The PDK used here is ASAP7 with modified .lib files: the timing, capacitance and power values were changed, while the .lef, .gds and wire RC files are unchanged. All results below are for the modified .lib, and differ from what the original PDK gives.

`src/rtl/wr1_rdn_addr_arb.sv`:
```
// Frame buffer address arbiter: one writer, RD_NUM readers sharing BUF_NUM buffers.
// The writer always owns a buffer that no reader holds; each reader latches the most
// recently completed frame on its own frame sync, or reports a repeat when no newer
// frame exists.
module wr1_rdn_addr_arb #(
    parameter int unsigned           ADDR_BITS  = 25,
    parameter int unsigned           BUF_NUM    = 4,
    parameter int unsigned           RD_NUM     = 2,
    parameter logic [ADDR_BITS-1:0]  BASE_ADDR  = 25'h0,
    parameter logic [ADDR_BITS-1:0]  FRAME_SIZE = 25'h10_0000
) (
    input  logic                        clk,
    input  logic                        rst_n,
    input  logic                        enable,
    input  logic                        write_vs,
    input  logic                        write_enable,
    input  logic [RD_NUM-1:0]           read_vs,
    output logic [ADDR_BITS-1:0]        write_base,
    output logic [RD_NUM*ADDR_BITS-1:0] read_base,
    output logic [RD_NUM-1:0]           read_repeat,
    output logic                        frame_drop
);

    localparam int unsigned      IDX_W    = $clog2(BUF_NUM);
    localparam logic [IDX_W-1:0] LAST_IDX = IDX_W'(BUF_NUM - 1);

    function automatic logic [ADDR_BITS-1:0] addr_of(input logic [IDX_W-1:0] idx);
        return BASE_ADDR + ADDR_BITS'(idx) * FRAME_SIZE;
    endfunction

    logic                write_vs_d;
    logic [RD_NUM-1:0]   read_vs_d;
    logic                write_edge;
    logic                write_commit;
    logic [RD_NUM-1:0]   read_edge;

    logic [IDX_W-1:0]    wr_idx;
    logic [IDX_W-1:0]    wr_next;
    logic [IDX_W-1:0]    latest_idx;
    logic                latest_valid;
    logic [IDX_W-1:0]    rd_idx [RD_NUM];

    logic [IDX_W-1:0]    cand;
    logic                busy;
    logic                found;

    // Edges are gated by enable, but the delayed samples are not, so a sync held
    // high across enable rising does not produce a late edge.
    assign write_edge   = enable & write_vs & ~write_vs_d;
    assign read_edge    = {RD_NUM{enable}} & read_vs & ~read_vs_d;
    assign write_commit = write_edge & write_enable;

    // Next write buffer: first index after wr_idx (cyclically) not held by any reader.
    always_comb begin
        wr_next = wr_idx;
        cand    = '0;
        busy    = 1'b0;
        found   = 1'b0;
        for (int unsigned s = 1; s < BUF_NUM; s++) begin
            cand = IDX_W'((32'(wr_idx) + s) % BUF_NUM);
            busy = 1'b0;
            for (int unsigned k = 0; k < RD_NUM; k++) begin
                if (rd_idx[k] == cand) begin
                    busy = 1'b1;
                end
            end
            if (!found && !busy) begin
                wr_next = cand;
                found   = 1'b1;
            end
        end
    end

    // Sync sampling, index state and status pulses.
    always_ff @(posedge clk or negedge rst_n) begin
        if (!rst_n) begin
            write_vs_d   <= 1'b0;
            read_vs_d    <= '0;
            wr_idx       <= '0;
            latest_idx   <= '0;
            latest_valid <= 1'b0;
            frame_drop   <= 1'b0;
            read_repeat  <= '0;
            for (int unsigned k = 0; k < RD_NUM; k++) begin
                rd_idx[k] <= LAST_IDX;
            end
        end else begin
            write_vs_d <= write_vs;
            read_vs_d  <= read_vs;
            frame_drop <= write_edge & ~write_enable;
            if (write_commit) begin
                latest_idx   <= wr_idx;
                latest_valid <= 1'b1;
                wr_idx       <= wr_next;
            end
            // A reader syncing on the same edge as a completed write takes the
            // buffer just finished (old wr_idx); it never equals the reader's own
            // index, so that case can never be a repeat.
            for (int unsigned k = 0; k < RD_NUM; k++) begin
                read_repeat[k] <= 1'b0;
                if (read_edge[k]) begin
                    if (write_commit) begin
                        rd_idx[k] <= wr_idx;
                    end else if (latest_valid && (latest_idx != rd_idx[k])) begin
                        rd_idx[k] <= latest_idx;
                    end else begin
                        read_repeat[k] <= 1'b1;
                    end
                end
            end
        end
    end

    // Registered base addresses, forced to BASE_ADDR while arbitration is disabled.
    always_ff @(posedge clk or negedge rst_n) begin
        if (!rst_n) begin
            write_base <= BASE_ADDR;
            for (int unsigned k = 0; k < RD_NUM; k++) begin
                read_base[k*ADDR_BITS +: ADDR_BITS] <= addr_of(LAST_IDX);
            end
        end else begin
            write_base <= enable ? addr_of(wr_idx) : BASE_ADDR;
            for (int unsigned k = 0; k < RD_NUM; k++) begin
                read_base[k*ADDR_BITS +: ADDR_BITS] <= enable ? addr_of(rd_idx[k]) : BASE_ADDR;
            end
        end
    end

endmodule

```
`config.mk`:
```
export PLATFORM = asap7
export DESIGN_NAME = wr1_rdn_addr_arb
export DESIGN_NICKNAME = d
export VERILOG_FILES = /design/src/rtl/wr1_rdn_addr_arb.sv
export SDC_FILE = /design/constraint.sdc
export NUM_CORES = 1
export LEC_CHECK = 0
export ABC_CLOCK_PERIOD_IN_PS = 204
export BUFFER_PORTS_ARGS = -buffer_cell BUFx2_ASAP7_75t_R
export CAP_MARGIN = 20
export CORE_UTILIZATION = 47
export CORNER = TC
export DETAILED_ROUTE_END_ITERATION = 8
export GPL_TIMING_DRIVEN = 0
export PLACE_DENSITY = 0.85
export REMOVE_ABC_BUFFERS = 1
export SKIP_LAST_GASP = 1
export SLEW_MARGIN = 25
export SYNTH_ARGS = -nofsm -noshare
export SYNTH_HDL_FRONTEND = slang
export SYNTH_SLANG_ARGS = --single-unit
export TC_NLDM_LIB_FILES = /design/modified/asap7sc7p5t_AO_RVT_TT_nldm_211120.lib /design/modified/asap7sc7p5t_INVBUF_RVT_TT_nldm_220122.lib /design/modified/asap7sc7p5t_OA_RVT_TT_nldm_211120.lib /design/modified/asap7sc7p5t_SIMPLE_RVT_TT_nldm_211120.lib /design/modified/asap7sc7p5t_SEQ_RVT_TT_nldm_220123.lib
```
`constraint.sdc`:
```
# times in ps, capacitances in fF
create_clock -name clk -period 204 [get_ports clk]
set_input_delay 30.6 -clock clk [delete_from_list [all_inputs] [get_ports clk]]
set_output_delay 30.6 -clock clk [all_outputs]
set_load 2 [all_outputs]
```
`asap7_excerpts/config.mk`:
```
# From asap7/config.mk (excerpt)
# A value set with ?= is a default, which the design's own settings replace.
export DONT_USE_CELLS          = *x1p*_ASAP7* *xp*_ASAP7*
export DONT_USE_CELLS          += SDF* ICG*
export IO_PLACER_H             ?= M4
export IO_PLACER_V             ?= M5
export MIN_ROUTING_LAYER       ?= M2
export MIN_CLK_ROUTING_LAYER   ?= M4
export MAX_ROUTING_LAYER       ?= M7
```
`asap7_excerpts/tech.lef`:
```
# From asap7/lef/asap7_tech_1x_201209.lef (excerpt)
LAYER M2
  TYPE ROUTING ;
  DIRECTION HORIZONTAL ;
  WIDTH 0.018 ;
  PITCH 0.045 0.036 ;
END M2
LAYER M3
  TYPE ROUTING ;
  DIRECTION VERTICAL ;
  PITCH 0.036 ;
  WIDTH 0.018 ;
END M3
LAYER M4
  TYPE ROUTING ;
  DIRECTION HORIZONTAL ;
  PITCH 0.048 ;
  WIDTH 0.024 ;
END M4
LAYER M5
  TYPE ROUTING ;
  DIRECTION VERTICAL ;
  PITCH 0.048 ;
  WIDTH 0.024 ;
END M5
LAYER M6
  TYPE ROUTING ;
  DIRECTION HORIZONTAL ;
  PITCH 0.064 ;
  WIDTH 0.032 ;
END M6
LAYER M7
  TYPE ROUTING ;
  DIRECTION VERTICAL ;
  PITCH 0.064 ;
  WIDTH 0.032 ;
  TYPE ROUTING ;
  DIRECTION VERTICAL ;
END M7
# From asap7/lef/asap7sc7p5t_28_R_1x_220121a.lef (excerpt)
SITE asap7sc7p5t
  CLASS CORE ;
  SIZE 0.054 BY 0.270 ;
END asap7sc7p5t
```
`asap7_excerpts/setRC.tcl`:
```
# From asap7/setRC.tcl (excerpt)
# Resistance in kohm and capacitance in fF, per um of wire. Final timing uses extracted values instead.
set_layer_rc -layer M2 -resistance 4.62311E-02 -capacitance 1.84542E-01
set_layer_rc -layer M3 -resistance 3.63251E-02 -capacitance 1.53955E-01
set_layer_rc -layer M4 -resistance 2.03083E-02 -capacitance 1.89434E-01
set_layer_rc -layer M5 -resistance 1.93005E-02 -capacitance 1.71593E-01
set_layer_rc -layer M6 -resistance 1.18619E-02 -capacitance 1.76146E-01
set_layer_rc -layer M7 -resistance 1.25311E-02 -capacitance 1.47030E-01
set_wire_rc -signal -resistance 3.23151E-02 -capacitance 1.73323E-01
set_wire_rc -clock -resistance 5.13971E-02 -capacitance 1.44549E-01
```
`asap7_excerpts/modified/cells.lib`:
```
/* modified .lib: these are not the original PDK's values */
/* Excerpt of the modified library that the flow read. Cells: for some kinds of gate, the type with
   the most instances after synthesis of the first run. Some cells of the worst setup path after
   synthesis of the first run are included. Some of that path's arcs have their delay table, with
   only the index points near the path's slews and loads. Of an arc's conditions, only those that
   set its delay on the path are kept. The other tables are samples, cut to their first index
   points. All files have the units and conditions of the first. Other cells, attributes and tables
   are omitted. */
/* /design/modified/asap7sc7p5t_AO_RVT_TT_nldm_211120.lib (modified) */
library (asap7sc7p5t_AO_RVT_TT_nldm_211120) {
  delay_model : table_lookup;
  capacitive_load_unit (1,ff);
  leakage_power_unit : "1pW";
  time_unit : "1ps";
  voltage_unit : "1V";
  nom_voltage : 0.7;
  lu_table_template (delay_template_7x7_x1) {
    variable_1 : input_net_transition;
    variable_2 : total_output_net_capacitance;
  }
  power_lut_template (power_template_7x7_x1) {
    variable_1 : input_transition_time;
    variable_2 : total_output_net_capacitance;
  }
  cell (AO21x1_ASAP7_75t_R) {
    area : 0.08748;
    leakage_power () {
      value : 127.4;
    }
    pin (Y) {
      direction : output;
      function : "(A1 * A2) + (B)";
      timing () {
        related_pin : "A2";
        timing_sense : positive_unate;
        timing_type : combinational;
        cell_fall (delay_template_7x7_x1) {
          index_1 ("5, 10");
          index_2 ("0.72, 1.44");
          values ( \
            "13.0405, 15.1219", \
            "14.0214, 16.1053" \
          );
        }
      }
      internal_power () {
        related_pin : "B";
        when : "(!A1 * !A2)";
        rise_power (power_template_7x7_x1) {
          index_1 ("5, 10, 20");
          index_2 ("0.72, 1.44, 2.88");
          values ( \
            "0.0677182, 0.0704344, 0.0726582", \
            "0.064931, 0.0674938, 0.0697993", \
            "0.0622001, 0.06436, 0.0672693" \
          );
        }
      }
    }
    pin (A1) {
      direction : input;
      capacitance : 0.628308;
    }
    pin (A2) {
      direction : input;
      capacitance : 0.644123;
    }
    pin (B) {
      direction : input;
      capacitance : 0.644933;
    }
  }
}
/* /design/modified/asap7sc7p5t_INVBUF_RVT_TT_nldm_220122.lib (modified) */
library (asap7sc7p5t_INVBUF_RVT_TT_nldm_211120) {
  lu_table_template (delay_template_7x7_x1) {
    variable_1 : input_net_transition;
    variable_2 : total_output_net_capacitance;
  }
  power_lut_template (power_template_7x7_x1) {
    variable_1 : input_transition_time;
    variable_2 : total_output_net_capacitance;
  }
  cell (BUFx2_ASAP7_75t_R) {
    area : 0.0729;
    leakage_power () {
      value : 132.333;
    }
    pin (Y) {
      direction : output;
      function : "A";
      internal_power () {
        related_pin : "A";
        rise_power (power_template_7x7_x1) {
          index_1 ("5, 10, 20");
          index_2 ("1.44, 2.88, 5.76");
          values ( \
            "0.158152, 0.165715, 0.172544", \
            "0.154835, 0.16177, 0.169504", \
            "0.147931, 0.152358, 0.157324" \
          );
        }
      }
    }
    pin (A) {
      direction : input;
      capacitance : 0.464823;
    }
  }
  cell (BUFx6f_ASAP7_75t_R) {
    area : 0.1458;
    pin (Y) {
      direction : output;
      function : "A";
      timing () {
        related_pin : "A";
        timing_sense : positive_unate;
        timing_type : combinational;
        cell_fall (delay_template_7x7_x1) {
          index_1 ("10, 20");
          index_2 ("5.76, 11.52");
          values ( \
            "18.1419, 21.5703", \
            "21.3658, 24.7945" \
          );
        }
      }
    }
    pin (A) {
      direction : input;
      capacitance : 1.0465;
    }
  }
  cell (INVx1_ASAP7_75t_R) {
    area : 0.04374;
    leakage_power () {
      value : 35.8112;
    }
    pin (Y) {
      direction : output;
      function : "!A";
      timing () {
        related_pin : "A";
        timing_sense : negative_unate;
        timing_type : combinational;
        cell_rise (delay_template_7x7_x1) {
          index_1 ("5, 10");
          index_2 ("0.72, 1.44");
          values ( \
            "4.62779, 6.59364", \
            "5.82857, 7.78265" \
          );
        }
      }
    }
    pin (A) {
      direction : input;
      capacitance : 0.51454;
    }
  }
}
/* /design/modified/asap7sc7p5t_OA_RVT_TT_nldm_211120.lib (modified) */
library (asap7sc7p5t_OA_RVT_TT_nldm_211120) {
  lu_table_template (delay_template_7x7_x1) {
    variable_1 : input_net_transition;
    variable_2 : total_output_net_capacitance;
  }
  cell (OA211x2_ASAP7_75t_R) {
    area : 0.11664;
    pin (Y) {
      direction : output;
      function : "(A1 * B * C) + (A2 * B * C)";
      timing () {
        related_pin : "B";
        timing_sense : positive_unate;
        timing_type : combinational;
        when : "(A1 * A2 * C)";
        cell_fall (delay_template_7x7_x1) {
          index_1 ("5, 10, 20");
          index_2 ("1.44, 2.88");
          values ( \
            "22.4576, 25.0234", \
            "23.5747, 26.162", \
            "25.6869, 28.2618" \
          );
        }
      }
    }
    pin (A1) {
      direction : input;
      capacitance : 0.483211;
    }
    pin (A2) {
      direction : input;
      capacitance : 0.511739;
    }
    pin (B) {
      direction : input;
      capacitance : 0.389874;
    }
    pin (C) {
      direction : input;
      capacitance : 0.400409;
    }
  }
  cell (OA21x2_ASAP7_75t_R) {
    area : 0.10206;
    leakage_power () {
      value : 115.584;
    }
    pin (Y) {
      direction : output;
      function : "(A1 * B) + (A2 * B)";
    }
    pin (A1) {
      direction : input;
      capacitance : 0.549137;
    }
    pin (A2) {
      direction : input;
      capacitance : 0.579042;
    }
    pin (B) {
      direction : input;
      capacitance : 0.566927;
    }
  }
}
/* /design/modified/asap7sc7p5t_SIMPLE_RVT_TT_nldm_211120.lib (modified) */
library (asap7sc7p5t_SIMPLE_RVT_TT_nldm_211120) {
  lu_table_template (delay_template_7x7_x1) {
    variable_1 : input_net_transition;
    variable_2 : total_output_net_capacitance;
  }
  cell (AND2x2_ASAP7_75t_R) {
    area : 0.08748;
    leakage_power () {
      value : 136.305;
    }
    pin (Y) {
      direction : output;
      function : "(A * B)";
      timing () {
        related_pin : "A";
        timing_sense : positive_unate;
        timing_type : combinational;
        cell_rise (delay_template_7x7_x1) {
          index_1 ("5, 10, 20");
          index_2 ("1.44, 2.88, 5.76");
          values ( \
            "15.1086, 17.8946, 22.7351", \
            "16.0504, 18.828, 23.6871", \
            "17.8454, 20.6182, 25.4649" \
          );
        }
      }
    }
    pin (A) {
      direction : input;
      capacitance : 0.376994;
    }
    pin (B) {
      direction : input;
      capacitance : 0.410531;
    }
  }
  cell (NAND2x1_ASAP7_75t_R) {
    area : 0.08748;
    leakage_power () {
      value : 49.2672;
    }
    pin (Y) {
      direction : output;
      function : "(!A) + (!B)";
      timing () {
        related_pin : "A";
        timing_sense : negative_unate;
        timing_type : combinational;
        cell_rise (delay_template_7x7_x1) {
          index_1 ("5, 10");
          index_2 ("0.72, 1.44, 2.88");
          values ( \
            "5.49986, 7.07089, 10.1351", \
            "6.40902, 8.03162, 11.0856" \
          );
        }
      }
    }
    pin (A) {
      direction : input;
      capacitance : 0.861459;
    }
    pin (B) {
      direction : input;
      capacitance : 0.861588;
    }
  }
  cell (NOR2x1_ASAP7_75t_R) {
    area : 0.08748;
    leakage_power () {
      value : 83.7041;
    }
    pin (Y) {
      direction : output;
      function : "(!A * !B)";
      timing () {
        related_pin : "A";
        timing_sense : negative_unate;
        timing_type : combinational;
        cell_rise (delay_template_7x7_x1) {
          index_1 ("5, 10, 20");
          index_2 ("0.72, 1.44");
          values ( \
            "7.50189, 9.76969", \
            "8.71725, 11.003", \
            "10.6469, 13.1903" \
          );
        }
      }
    }
    pin (A) {
      direction : input;
      capacitance : 1.05143;
    }
    pin (B) {
      direction : input;
      capacitance : 1.06804;
    }
  }
  cell (OR2x2_ASAP7_75t_R) {
    area : 0.08748;
    leakage_power () {
      value : 130.662;
    }
    pin (Y) {
      direction : output;
      function : "(A) + (B)";
      timing () {
        related_pin : "A";
        timing_sense : positive_unate;
        timing_type : combinational;
        cell_fall (delay_template_7x7_x1) {
          index_1 ("5, 10, 20");
          index_2 ("1.44, 2.88, 5.76");
          values ( \
            "20.4968, 23.5184, 28.5135", \
            "21.7065, 24.7192, 29.7265", \
            "23.9971, 27.0116, 32.0156" \
          );
        }
      }
    }
    pin (A) {
      direction : input;
      capacitance : 0.385105;
    }
    pin (B) {
      direction : input;
      capacitance : 0.395781;
    }
  }
  cell (TIEHIx1_ASAP7_75t_R) {
    area : 0.04374;
    leakage_power () {
      value : 0.5261;
    }
    pin (H) {
      direction : output;
      function : "1";
    }
  }
  cell (XNOR2x1_ASAP7_75t_R) {
    area : 0.17496;
    pin (Y) {
      direction : output;
      function : "(A * B) + (!A * !B)";
      timing () {
        related_pin : "B";
        timing_sense : negative_unate;
        timing_type : combinational;
        when : "!A";
        cell_rise (delay_template_7x7_x1) {
          index_1 ("10, 20, 40");
          index_2 ("0.72, 1.44, 2.88");
          values ( \
            "6.44157, 8.07985, 11.2702", \
            "7.82499, 9.57527, 12.7641", \
            "9.82554, 11.9044, 15.5835" \
          );
        }
      }
    }
    pin (A) {
      direction : input;
      capacitance : 1.53476;
    }
    pin (B) {
      direction : input;
      capacitance : 1.53151;
    }
  }
  cell (XNOR2x2_ASAP7_75t_R) {
    area : 0.16038;
    leakage_power () {
      value : 193.96;
    }
    pin (Y) {
      direction : output;
      function : "(A * B) + (!A * !B)";
    }
    pin (A) {
      direction : input;
      capacitance : 0.982382;
    }
    pin (B) {
      direction : input;
      capacitance : 0.949751;
    }
  }
}
/* /design/modified/asap7sc7p5t_SEQ_RVT_TT_nldm_220123.lib (modified) */
library (asap7sc7p5t_SEQ_RVT_TT_nldm_220123) {
  lu_table_template (delay_template_7x7) {
    variable_1 : input_net_transition;
    variable_2 : total_output_net_capacitance;
  }
  power_lut_template (passive_power_template_7x1) {
    variable_1 : input_transition_time;
  }
  cell (DFFASRHQNx1_ASAP7_75t_R) {
    area : 0.37908;
    leakage_power () {
      value : 227.958;
    }
    pin (QN) {
      direction : output;
      function : "IQN";
      timing () {
        related_pin : "CLK";
        timing_sense : non_unate;
        timing_type : rising_edge;
        cell_fall (delay_template_7x7) {
          index_1 ("5, 10");
          index_2 ("0.72, 1.44, 2.88");
          values ( \
            "41.853, 46.5064, 53.7729", \
            "43.2222, 47.8863, 55.1563" \
          );
        }
      }
    }
    pin (CLK) {
      direction : input;
      capacitance : 0.384206;
      internal_power () {
        when : "(!D * !RESETN * !SETN * !QN)";
        rise_power (passive_power_template_7x1) {
          index_1 ("5, 10");
          values ( \
            "0.285705, 0.282596" \
          );
        }
      }
    }
    pin (D) {
      direction : input;
      capacitance : 0.466194;
    }
    pin (RESETN) {
      direction : input;
      capacitance : 0.614026;
    }
    pin (SETN) {
      direction : input;
      capacitance : 0.895944;
    }
    ff (IQN,IQNN) {
      clear : "!SETN";
      clocked_on : "CLK";
      next_state : "!D";
      preset : "!RESETN";
    }
  }
}
```
(results with the modified .lib)
# Yosys cells after proc, flatten, opt, wreduce, memory -nomap -nowiden
# Index checks and enable logic that the tools add are counted.
# word_totals
out_inout_bits	78
input_bits	7
rom_bits	0
wordCells	68
latch_bits	0
n_memories	0
ff_bits	84
mem_bits_rw	0
# op_classes
multipliers	0
n_lt_le_gt_ge	0
n_shift	0
reduce_logical	12
eq_ne	9
addsub	3
mux	24
div	0
bitwise	9
# op_table
cell	count
$mux 22	3
$mux 1	14
$mux 2	7
$eq 2x2->1	6
$reduce_and 2->1	3
$add 2x2->2 const B	2
$and 1x1->1	4
$and 2x2->2	2
$logic_and 1x1->1	4
$ne 2x2->1	2
$reduce_bool 2->1	2
$logic_not 1->1	3
$ne 3x1->1 const B	1
$add 2x1->2 const B	1
$not 1->1	2
$not 2->2	1

# Logic depth before layout (Yosys ltp)
# Gate-level depths: netlist of the first run.
# logic_depth
depth_word	11
ltp_mapped	7
depth_no_buf	6

# Least setup slack after synthesis of the first run
# Ideal clock, no wire load.
# synth_path
path_kind	register to register
startpoint	reg rd_idx[2] (netlist name)
endpoint	reg wr_idx[0]
n_path_buf	1
period_less_slack_ps	160.8
setup_ps	14.8
t_required_ps	189.2
t_arrival_ps	146.0
path_slack_ps	43.2
stages_incl_launch_ff	7
path_cell_list	DFFASRHQNx1 > BUFx6f > OR2x2 > AO21x1 > AO221x1 > OA211x2 > XNOR2x1
# synth_between
elab_chain_len	10
word_cells_on_any_way	20
classes_between	eq/ne (4); mux (10); reduce/logical (6)
# synth_lines
element	line_no	rtl
start: declaration	41	logic [IDX_W-1:0] rd_idx [RD_NUM];
start signal: indexed assignment	103	rd_idx[k] <= wr_idx;
start signal: indexed assignment	105	rd_idx[k] <= latest_idx;
$eq 2x2->1	63	if (rd_idx[k] == cand) begin
$mux 1 (2 in a row)	63	
$logic_not 1->1	67	if (!found && !busy) begin
$logic_and 1x1->1	67	
$mux 1	67	
$logic_not 1->1	67	
$logic_and 1x1->1	67	
$ne 3x1->1 (no source line)	n/a	
$reduce_and 2->1 (no source line)	n/a	
end signal: assignment	94	wr_idx <= wr_next;
end: declaration	37	logic [IDX_W-1:0] wr_idx;
# Parallel ways exist; a longest one is shown, timed or not.
# A chain may end at the register's enable or synchronous reset.

# Final worst setup path of the first run
# layout_path
startpoint	reg rd_idx[1] (netlist name)
endpoint	reg wr_idx[0]
# layout_between
elab_chain_len	9
word_cells_on_any_way	17
classes_between	eq/ne (4); mux (7); reduce/logical (6)
# layout_lines
element	line_no
$eq 2x2->1	63
$mux 1	63
$logic_not 1->1	67
$logic_and 1x1->1	67
$mux 1	67
$logic_not 1->1	67
$logic_and 1x1->1	67
$ne 3x1->1 (no source line)	n/a
$reduce_and 2->1 (no source line)	n/a
# Parallel ways exist; a longest one is shown, timed or not.

# The excerpt's cells in the synthesized netlist of the first run
# synth_cells_by_type
lib_cell	count	total_area_um2
BUFx2	69	5.030
DFFASRHQNx1	21	7.961
AO21x1	13	1.137
INVx1	13	0.569
NAND2x1	10	0.875
OA21x2	8	0.816
AND2x2	8	0.700
BUFx6f	5	0.729
XNOR2x2	4	0.642
OA211x2	2	0.233
NOR2x1	2	0.175
XNOR2x1	1	0.175
OR2x2	1	0.087
TIEHIx1	1	0.044
other types (11)	22	2.187
all cells	180	21.360

# Worst setup path after synthesis of the first run, arc by arc
# Ideal clock, no wire load.
# synth_launch
path_kind	register to register
launch_clock_arrival_ps	0.0
# synth_arcs
lib_cell	arc	edges	in_slew_ps	fanout	load_cap_fF	arc_delay_ps
DFFASRHQNx1	CLK to QN	rise to fall	0.0	1	1.05	42.6
BUFx6f	A to Y	fall to fall	19.3	10	7.34	22.1
OR2x2	A to Y	fall to fall	12.0	1	0.64	20.5
AO21x1	A2 to Y	fall to fall	7.5	1	0.53	13.0
AO221x1	A1 to Y	fall to fall	6.0	1	0.38	18.9
OA211x2	B to Y	fall to fall	6.9	1	1.53	23.0
XNOR2x1	B to Y	fall to rise	10.2	1	0.47	5.9
# synth_capture
t_arrival_ps	146.0
t_required_ps	189.2
path_slack_ps	43.2

(results with the modified .lib)
==> results.txt, run 1 <==
- Result of the run: completed
- Summed over all nets, wire length on M4 after detailed routing comes to approximately 47 um.
- Setup slack of the most critical reg-to-reg path: around 6.9 ps
- The first global-routing pass estimated 495 um of wire.
- Routed M2 length: 93 um
- For this run, design rule violations remaining after detail routing come to 0.
* Most used standard cells in the synthesized netlist: 69 x BUFx2_ASAP7_75t_R, 21 x DFFASRHQNx1_ASAP7_75t_R, 13 x AO21x1_ASAP7_75t_R, 13 x INVx1_ASAP7_75t_R, 10 x NAND2x1_ASAP7_75t_R
* Share of final-layout standard cells stronger than drive strength 1: between 20% and 30%
- Sequential fraction of design power: 40.3%
* Cell class contributing the biggest share of worst-path delay: flip-flops
- Relative to the synthesized area, the layout overhead comes to 5.66%.
- The number of slew-limit violations in the final report was 0.
* Routability congestion estimate: 0.488
* Die outline width: about 9 um
- The floorplan step defined a die boundary enclosing 76.4 sq um.
- Clock network power share: 11.9%
- Worst slew margin relative to its limit: 75.2%
* Origin of the critical flop-to-flop path: rd_idx[1]
- Pin placement for this block handled between 80 and 90 I/O pins.
- Flip-flop and latch count after synthesis: 21
- Maximum operating frequency: 5070 MHz
- After clock tree synthesis, the clock-pin slew on the worst setup and hold paths is 30 ps.
* Relative contribution of combinational cells to total power: 47.8%
- Worst path bufs/invs: 0
* Final net count: between 200 and 250
- The detailed router finished its first iteration with 50 violations.
- Destination of the worst register-to-register timing path: wr_idx[0]
- For the worst flop-to-flop path, the logic depth is 6.
- The worst setup path is launched from a flop.
- Slowest stage cell on the critical path: DFFASRHQNx1_ASAP7_75t_R
- Post-synthesis compound-gate area fraction: 16.0%
- Counting the buffers created by CTS gives 3.
- After synthesis, the largest family of logic cells by area is buffers and inverters.
* Number of optimization iterations in the first detailed-route pass: 3
- Number of nets with antenna violations after detailed routing: 0
- The clock reaches the later pin of the worst-skew pair after 41 ps.
- Cells fill 52.0% of the core in the end.
- In this run the worst path has a maximum fanout of 8.
- Global routing used approximately 5% of the available tracks across all layers.
- Final-report setup violation count: 0
- The path class of the tightest hold or removal check is in2reg.
- Dividing the synthesized area by the synthesized cell count gives 0.119 sq um.
* Detailed Place HPWL: about 270 um
- Critical path arrival: 224 ps
- After detailed routing, the average wire length per cell comes to 1.23 um.
- By area the synthesized netlist is led by DFFASRHQNx1_ASAP7_75t_R 37%, BUFx2_ASAP7_75t_R 24%, AO21x1_ASAP7_75t_R 5.3%.
* Xor and xnor area share after synthesis: 3.82%
* Worst-case clock skew: 3.97 ps
- In this run the worst setup path terminates at wr_idx[0].
* Count of yosys warnings during synthesis: 1
* Number of max-cap violations: 0
* Number of global-route vias before repair: roughly 1200
- Number of vias after detailed routing: 1284
- Post-route design area: 22.6 sq um
- The total area inside the core boundary comes to about 43 sq um.
- Inserted Diodes: 0
- Crit Path Class: reg2reg
- Cell type with the largest total area after synthesis: DFFASRHQNx1_ASAP7_75t_R
- Total overflow reported by the global router: 0
- Adder-cell share of the synthesized area: 0%
- TritonCTS built the clock tree.
- Pwr per Cell Area: between 20000 and 25000 mW/mm^2
* Post-route fraction of the period consumed by the critical path: 96.6%
- The initialized floorplan defines 24 standard-cell rows.
- WL M3: ~150 um
- Of the total synthesized cell area, the portion taken by AND, OR, NAND and NOR gates is 11.1%.
* Most common flop cell mapped by yosys: DFFASRHQNx1_ASAP7_75t_R
* Setup repair after global routing missed its margin: false
- The clock passes through at most 2 buffers.
- Summed over its instances, the top area cell type makes up 37.3% of the synthesized netlist area.
- Worst voltage drop across the vdd grid: 4.62 mV
- During placement, the flow inserted port buffers numbering 15.
* Reported net switching power: approximately 0.22 mW
* Num Clock Sinks: 21
- Total detailed-routing wirelength: between 300 and 400 um
* Critical path startpoint: rd_idx[1]
- The internal power of the cells totals about 0.33 mW.
* Min Tclk post-route: between 150 and 200 ps
- For this run, asynchronously set or reset flops after synthesis account for 100%.
- In this run the static leakage power is 10.1 nW.
* WHS: 3.78 ps
- Post-placement cell area: around 22 sq um
- Number of cells on the critical path: 6
* Crit-path cells: NOR2x1 > AO21x1 > AO221x1 > OAI21x1 > OA211x2 > XNOR2x1
- Once the floorplan was initialized, standard cells occupied 49.2% of the core.
* Worst Tran Pin Value: 79.4 ps
* Routed via count divided by cell count: roughly 5
* Part of the Yosys area used for sequential elements: between 30% and 40%
* Synth unique cells: 25
- CP endpoint kind: flop
- After technology mapping, the gate count stands at 180.
- Overall power after layout: 0.547 mW
- After clock tree synthesis, the setup repair step added 0 buffers.
* Root buffer cell: BUFx2_ASAP7_75t_R
* Number of levels in the clock H-tree: 1
- Die height: 8.74 um
- Required time at the endpoint of the critical path: 231 ps
- Net switching is between 30% and 40% of the power.
* Worst stage delay on the critical path: 80 ps
- The final hold violation count came to 0.
- Largest net degree at the start of global routing: 22
- Among all cell types in the netlist, the one instantiated most often is BUFx2_ASAP7_75t_R.
* Cell area after synthesis: about 21 sq um
- Setup tns final: 0 ps
[layer usage]
layer | global-route usage [%] | vias up | share of wire (%)
M7 | 0 | - | 0
M6 | 0 | 0 | 0
M5 | 3.42 | 2 | 9.5
M4 | 1.98 | 58 | 14
M3 | 10.0 | 127 | 47
M2 | 8.88 | 621 | 29
M1 | - | 476 | -
[stage by stage]
| step | setup WS, ps | std cells |
|---|---|---|
| finish | 6.94 | 264 |
| CTS | 10.6 | 264 |
| detailed placement | 14.5 | 256 |
| global placement | 17.5 | 256 |
| global route | 3.49 | 264 |
| floorplan | 27.3 | 193 |
[how the worst min path moves through the flow]
stage                from      endpoint  slack (ps)  depth (start not counted)
2_1_floorplan       rst_n     rd_idx[0]           9                          0
3_3_place_gp     write_vs    write_vs_d          37                          1
3_5_place_dp     write_vs    write_vs_d          37                          1
4_1_cts          write_vs    write_vs_d           4                          2
5_1_grt        read_vs[1]  read_vs_d[1]           2                          2
6_report       read_vs[0]  read_vs_d[0]           4                          2
[cells by family (layout without fill, tap and decap cells)]
group,Yosys count,count (layout)
AOI/OAI and AO/OA,32,32
xor gates and xnor gates,5,5
buffers and inverters,93,41
DFF,21,21
other,2,90
and+or+nand+nor,27,27
[registers in the layout, summed over array words and instances, names as in the netlist]
signal and cells:
rd_idx 4, wr_idx 2, read_vs_d 2, read_base 4
write_base 2, latest_idx 2, frame_drop 1, latest_valid 1
read_repeat 2, write_vs_d 1
[power groups by stage]
stage	sequential [mW]	clock (mW)	combinational [mW]
after detailed placement	0.225	0	0.258
after CTS	0.221	0.0656	0.260
after global placement	0.224	0	0.255
after floorplan	0.216	0	0.229
final	0.220	0.0651	0.261
after global routing	0.224	0.0682	0.273
[area by class of cell]
cell class	count	area, sq um
clock buffers	4	0.423
tie cells	90	3.94
multi-input cells	64	6.59
fillers	235	20.8
flip-flops and latches	21	7.96
inverters	18	0.875
repair buffers	19	1.39
well taps	48	1.40
[timing repair]
action,in CTS,in global routing
endpoints found under the hold margin,7,0
hold buffers,4,0
resized for setup,0,0
[cell usage in the layout, fill, tap and decap left out, drive strengths merged]
| cell | netlist | routed |
|---|---|---|
| AO32 | 1 | 1 |
| TIEHI | 1 | 21 |
| AO221 | 3 | 3 |
| AOI21 | 1 | 1 |
| DFFASRHQN | 21 | 21 |
| XNOR2 | 5 | 5 |
| INV | 18 | 18 |
| NAND2 | 10 | 10 |
| BUF | 75 | 23 |
| AO21 | 13 | 13 |
| TIELO | 1 | 69 |
| OA21 | 8 | 8 |
| AND3 | 6 | 6 |
| AND2 | 8 | 8 |
| OA211 | 2 | 2 |
| OAI21 | 2 | 2 |
| OR2 | 1 | 1 |
| OAI22 | 1 | 1 |
| AO222 | 1 | 1 |
| NOR2 | 2 | 2 |
[worst register-to-register path, delay by kind of cell (launching register included)]
kind                      cells  stage delay, ps
DFF                           1              80
AOI/OAI and AO/OA             4              63
and+or+nand+nor               1              28
xor gates and xnor gates      1              11
Note: power is estimated with default switching activity, not from simulation.
==> inputs of run 2 (changes only) <==
Settings changed: ABC_AREA set to 1, CORE_UTILIZATION 47 to 48, PLACE_DENSITY 0.85 to 0.86, TNS_END_PERCENT set to 50.
(results with the modified .lib)
==> run 2 against run 1 <==
Total power up 5.9%. Final area is 6.1% higher. First-iteration DRC count decreased by 56%. Worst hold slack lost 3.7 ps. Die area rose by 2.0%. Sequential power fell by 15%. Core utilization increased by 0.11 points. Synthesized cell count grew 9.4%. Area after synthesis grew 4.8%.
==> results.txt, run 2 <==
- Cell area after synthesis: roughly 22 sq um
- For the finished layout, the period the worst path requires is 152 ps.
- The commonest cells after synthesis are 69 x BUFx2_ASAP7_75t_R, 35 x INVx1_ASAP7_75t_R, 32 x NAND2x1_ASAP7_75t_R.
* Routed via count divided by cell count: 4.34
- In this run, CTS created clock tree buffers numbering 3.
- Data on the critical path arrives at its endpoint at 182 ps.
* Pwr per Cell Area: between 20000 and 25000 mW/mm^2
- Number of I/O port buffers: 15
* Post-route fraction of the period consumed by the critical path: approximately three quarters
- The first detailed-routing pass ran for 2 iterations.
* Destination of the worst register-to-register timing path: wr_idx[0]
* Pins over their slew limit: 0
- At the pin with the least slew margin, the transition time is 79.8 ps.
* Synthesis-to-finish area growth: 6.90%
- Clk Latency, worst-skew pair: 40 ps
- Biggest regs: rd_idx x4, read_base x4
- Most common flop cell mapped by yosys: DFFASRHQNx1_ASAP7_75t_R
- Die height: 8.83 um
- Flip-flop and latch count after synthesis: 21
* Crit path max fanout: 6
- Headroom to the max-slew limit came out at 75.1%.
- Entering global routing, the biggest net connects 22 pins.
* Final-report setup violation count: 0
- The flow ran to the end, and the final reports show no timing, DRC or antenna violations.
- Slowest stage cell on the critical path: DFFASRHQNx1_ASAP7_75t_R
- For the final routed database, the setup TNS stands at 0 ps.
- Cell type with the largest total area after synthesis: DFFASRHQNx1_ASAP7_75t_R
- Avg Synthesized Cell Area: 0.114 sq um
- Total overflow reported by the global router: 0
* Number of nets with antenna violations after detailed routing: 0
* Inserted Diodes: 0
- By area the synthesized netlist is led by DFFASRHQNx1_ASAP7_75t_R 36%, BUFx2_ASAP7_75t_R 22%, NAND2x1_ASAP7_75t_R 13%.
* Routed M4 length: 47 um
* Number of gates resized after cts: 0
* Register-to-Register Path Depth: 7
* Worst stage delay on the critical path: ~72 ps
* Leading cell type in the layout, fill and taps excluded: TIELOx1_ASAP7_75t_R
* Standard-cell row count: 25
- Setup repair after global routing left no endpoint under its margin.
- Fill cells in the final layout number 250.
- Number of global-route vias before repair: about 1300
- Pin placement for this block handled 85 I/O pins.
- Number of vias after detailed routing: 1240
* Crit Path Class: reg2reg
* Total GRT Usage: under 10%
- Hold is met by 0.0928 ps.
- Wires add up to ~320 um.
- Synth async-reset ratio: between 90% and 100%
* Overall power after layout: 0.579 mW
- The die covers 78.0 sq um.
* Most used standard cell by instance count after synthesis: BUFx2_ASAP7_75t_R
* Number of max-cap violations: 0
- The final hold violation count was 0.
* Number of DRC violations after detailed routing: 0
* Startpoint class of the critical path: flop
- Routability congestion estimate: around 0.48
* Origin of the critical flop-to-flop path: wr_idx[0]
* Root buffer cell: BUFx2_ASAP7_75t_R
* Maximum clock insertion buffer count: 2
- Leaving out fill and tap cells, the most frequent cells in the layout are 69 x TIELOx1_ASAP7_75t_R, 35 x INVx1_ASAP7_75t_R, 32 x NAND2x1_ASAP7_75t_R.
- The worst register-to-register path has a setup slack of 52 ps.
* Num Clock Sinks: 21
- For this run, the number of Yosys warnings is 1.
- In the final routing, the length of wire on M2 measures around 87 um.
- After legalization and detailed placement, the total HPWL measured 278 um.
- The floorplan step defined a core boundary enclosing 45.9 sq um.
- Cells fill 52.1% of the core in the end.
* Die outline width: between 8 and 9 um
* Maximum operating frequency: 6580 MHz
- Worst voltage drop across the vdd grid: 6.50 mV
- Final net count: around 240
- The finished layout holds 286 standard cells, fillers aside.
* Share of final-layout standard cells stronger than drive strength 1: around 18%
- Clock-pin slew was measured on the worst setup and hold paths at between 20 and 30 ps.
- The most numerous cell type found on the critical path is NAND2x1_ASAP7_75t_R.
- Buffers added to address setup during post-CTS repair amount to 0.
* Starting Density: 48.8%
* Area taken by flip-flops and latches: 7.96 sq um
* Leak Pwr: 9.40 nW
- Type of the tightest min-delay check: in2async
* Number of cells on the critical path: 7
* Part of the Yosys area used for sequential elements: between 30% and 40%
* CP endpoint kind: flop
- Number of cells produced by synthesis: 197
* 1st-iter DRT viols: 22
- TritonCTS built the clock tree.
* Worst-case clock skew: 2.98 ps
* Number of levels in the clock H-tree: 1
* Footprint of the multi-input gates: between 7 and 8 sq um
- Traced cell by cell, the critical path runs through XOR2x2 > NAND2x1 > NAND3x1 > NAND2x2 > NAND2x1 > NAND3x1 > NAND2x1.
- STA puts the critical path data required time at 234 ps.
- Synth unique cells: 22
- Placed Instances: ~280
- Dividing the detail-routed wire length by the instance count gives 1.11 um.
- Broken down by cell family, the worst path's largest delay share belongs to flip-flops.
- Wire length of the first global-routing pass: 517 um
* WL M3: 150 um
* Share of Yosys cell area claimed by the top area cell type: 35.5%
- Worst path bufs/invs: 0
## run 2: final cells by class
type                       instances  area share, %
clock buffer                       4           1.22
inverter                          38           7.37
multi-input combinational         64           29.8
sequential                        21           33.3
tap                               50           6.09
tie                               90           16.4
timing repair buffer              19           5.79
## run 2: how the worst max path moves through the flow
stage              start   endpoint  slack [ps]
6_report       wr_idx[0]  wr_idx[0]          52
5_1_grt        wr_idx[0]  wr_idx[0]          47
4_1_cts        wr_idx[0]  wr_idx[0]          52
3_5_place_dp   wr_idx[0]  wr_idx[0]          54
3_3_place_gp      enable  rd_idx[3]          56
2_1_floorplan  wr_idx[0]  wr_idx[0]          62
## run 2: per-stage QoR
stage,cell area [sq um],setup WS (ps)
final,23.9,51.9
after global routing,23.9,47.1
after CTS,23.9,51.9
after detailed placement,23.4,54.5
after global placement,23.4,56.3
after floorplan,20.8,61.6
## run 2: cells by family (layout without fill, tap and decap cells)
group           Yosys count  count (layout)  share of synthesized area, %
xor+xnor                 10              10                          7.16
buf+inv                 110              61                          32.2
compound gates           10              10                          4.82
flops                    21              21                          35.5
simple gates             44              44                          19.9
other cells               2              90                         0.391
## run 2: worst reg2reg max path, stage by stage, from the launching register on
cell and delay [ps]:
DFFASRHQNx1_ASAP7_75t_R 72, XOR2x2_ASAP7_75t_R 29, NAND2x1_ASAP7_75t_R 6, NAND3x1_ASAP7_75t_R 9, NAND2x2_ASAP7_75t_R 6, NAND2x1_ASAP7_75t_R 9
NAND3x1_ASAP7_75t_R 5, NAND2x1_ASAP7_75t_R 6
## run 2: what timing repair did
action	CTS	global route
setup endpoints to repair	0	0
hold buffers	4	0
hold endpoints to repair	4	0
## run 2: per-layer routing
| metal | track usage (%) | vias to the layer above | part of all wire (%) |
|---|---|---|---|
| M3 | 10.5 | 105 | 47 |
| M7 | 0 | - | 0 |
| M4 | 3.19 | 55 | 15 |
| M6 | 0 | 0 | 0 |
| M2 | 8.65 | 597 | 27 |
| M5 | 2.51 | 0 | 10 |
| M1 | - | 483 | - |
## run 2: report_power, final
group	total, mW	internal, mW	switching, mW
logic	0.343	0.151	0.191
clock network	0.0502	0.0183	0.0320
registers	0.186	0.152	0.0338
==> inputs of run 3 (changes only) <==
Settings changed: ABC_CLOCK_PERIOD_IN_PS 204 to 140.
Clock period 204 ps to 140 ps, I/O delays scaled along.
(results with the modified .lib)
==> run 3 against run 2 <==
The run now ends with setup timing unresolved. Total power up 64%. Global-route usage up 0.16 points. Clock power up 45%. Sequential power up 45%. Combinational power up 77%. Final area up 5.8%. Clock-buffer cell count unchanged. Critical path depth unchanged. Die area unchanged.
==> results.txt, run 3 (synthesis results as in run 2) <==
- After the first detailed-routing iteration, the DRC count stood at 13.
- Number of I/O port buffers: 15
- Leading cell type in the layout, fill and taps excluded: TIELOx1_ASAP7_75t_R
* Placed Instances: 278
- Root buffer cell: BUFx2_ASAP7_75t_R
- Standard-cell row count: 25
- WHS: ~1.4 ps
- CTS built an H-tree with a depth of 1.
* Violated checks: setup timing
* Clk Latency, worst-skew pair: 40 ps
- Commonest cells after routing, fill and taps aside: 69 x TIELOx1_ASAP7_75t_R, 32 x INVx1_ASAP7_75t_R, 27 x NAND2x1_ASAP7_75t_R, 27 x BUFx2_ASAP7_75t_R
- Dividing the detail-routed wire length by the instance count gives 1.11 um.
- Setup repair after global routing could not meet its margin everywhere.
- The count of cells in the finished layout, fillers not included, comes to 298.
* Startpoint class of the critical path: flop
- Number of vias after detailed routing: 1298
- The largest registers in the layout are rd_idx x4, read_base x4.
* Total GRT Usage: 5.23%
- In this run the cell area measured after placement is about 23 sq um.
- Final-report setup violation count: 2
- Min Tclk post-route: 143 ps
- After clock tree synthesis, the clock-pin slew on the worst setup and hold paths is 29 ps.
- TritonCTS built the clock tree.
- At the worst endpoint, the arrival time is 173 ps.
- Largest net degree at the start of global routing: 22
- The critical path is of the reg2reg type.
- Detailed Place HPWL: about 280 um
- Routed via count divided by cell count: 4.36
* Num Clock Sinks: 21
- Maximum operating frequency: approximately 7000 MHz
- In this run the tightest slew margin relative to its limit is between 70 and 80%.
- Data on the critical path is required at its endpoint by ~170 ps.
- Result of the run: finished with violations
- The number of antenna diodes in the final layout is 0.
* Number of optimization iterations in the first detailed-route pass: 2
- Across the run, the number of max-cap violations was 0.
- Routability congestion estimate: 0.485
* Die height: 8.83 um
- For this run, design rule violations remaining after detail routing come to 0.
* Worst-case clock skew: about 3.3 ps
* Total overflow reported by the global router: 0
- Post-route design area: between 20 and 30 sq um
* Crit path max fanout: 5
* Ports: between 80 and 90
- After layout, the worst path uses 102% of the clock period.
- STA classifies the critical path endpoint as a flop.
* Hold violation count in the final report: 0
- Worst voltage drop across the vdd grid: a little under 9 mV
- Number of global-route vias before repair: 1359
- The floorplan step set the die width to 8.83 um.
- Pins over their slew limit: 0
* Leak Pwr: 11.0 nW
* Maximum clock insertion buffer count: 2
* FILL cells: 248
- Of the cells placed in the final design, the portion with a size suffix greater than 1 is ~25%.
- Minimum setup slack in the final design: -3.34 ps
- Fraction of the core area covered by cells at the end of the flow: between 50% and 60%
* Placeable core region: 45.9 sq um
- The die covers roughly 78 sq um.
- Wire length of the first global-routing pass: 535 um
- Worst Tran Pin Value: around 80 ps
* Final net count: approximately 260
- For this configuration, the core starts out at a cell density of 48.8%.
- Overall power after layout: 0.948 mW
- Total detailed-routing wirelength: 331 um
* Synthesis-to-finish area growth: 13.2%
- Dividing total power by cell area gives a power density of 37400 mW/mm^2.
- Clock tree synthesis inserted a total of 3 buffers.
* Type of the tightest min-delay check: in2reg
- In this run the remaining antenna-violating nets after routing total 0.
run 3: timing repair:
| action | 4_1_cts | 5_1_grt |
|---|---|---|
| gates resized for setup | 3 | 6 |
| endpoints found under the setup margin | 8 | 9 |
| hold buffers | 8 | 0 |
| setup buffers | 5 | 3 |
| endpoints found under the hold margin | 25 | 0 |
| pin swaps | 9 | 9 |
run 3: final cells by class:
class                   instances  area [sq um]  share of cell area [%]
clock buffers                   4         0.292                    1.15
inverters                      38          1.82                    7.19
multi-input cells              64          7.44                    29.3
flip-flops and latches         21          7.96                    31.4
well taps                      50          1.46                    5.75
tie cells                      90          3.94                    15.5
repair buffers                 31          2.43                    9.61
run 3: worst paths after layout:
kind | start | endpoint | slack, ps | cells after the start
worst max-delay path | wr_idx[0] | wr_idx[1] | -3 | 7
worst min-delay path | write_enable | frame_drop | 1 | 3
worst max register to register | wr_idx[0] | wr_idx[1] | -3 | 7
worst min register to register | latest_valid | latest_valid | 43 | 1
max in group asynchronous | rst_n | rd_idx[1] | 95 | 2
min in group asynchronous | rst_n | read_repeat[1] | 4 | 2
run 3: critical path, stage by stage, from the launching register on:
cell and delay, ps:
DFFASRHQNx1_ASAP7_75t_R 67, XOR2x2_ASAP7_75t_R 24, BUFx6f_ASAP7_75t_R 16, NAND2x2_ASAP7_75t_R 5
NAND2x1_ASAP7_75t_R 4, NAND2x1_ASAP7_75t_R 4, INVx1_ASAP7_75t_R 5, OAI21x1_ASAP7_75t_R 6
run 3: per-stage QoR:
stage	worst slack, ps	setup TNS (ps)
CTS	-3.55	-6.73
global route	-8.78	-31.4
detailed placement	-9.50	-17.7
finish	-3.34	-6.43
floorplan	-2.43	-3.66
global placement	-7.62	-13.7
run 3: routing by layer:
metal | vias to the layer above | part of all wire (%) | routed length (um) | global-route usage, %
M7 | - | 0 | 0 | 0
M6 | 0 | 0 | 0 | 0
M5 | 0 | 8.5 | 28 | 2.12
M4 | 55 | 14 | 47 | 3.19
M3 | 107 | 49 | 163 | 11.2
M2 | 629 | 28 | 92 | 8.89
M1 | 507 | - | - | -
run 3: power by group:
group          internal, mW  switching [mW]
clock                0.0266          0.0461
combinational         0.279           0.327
sequential            0.222          0.0468
total                 0.528           0.420
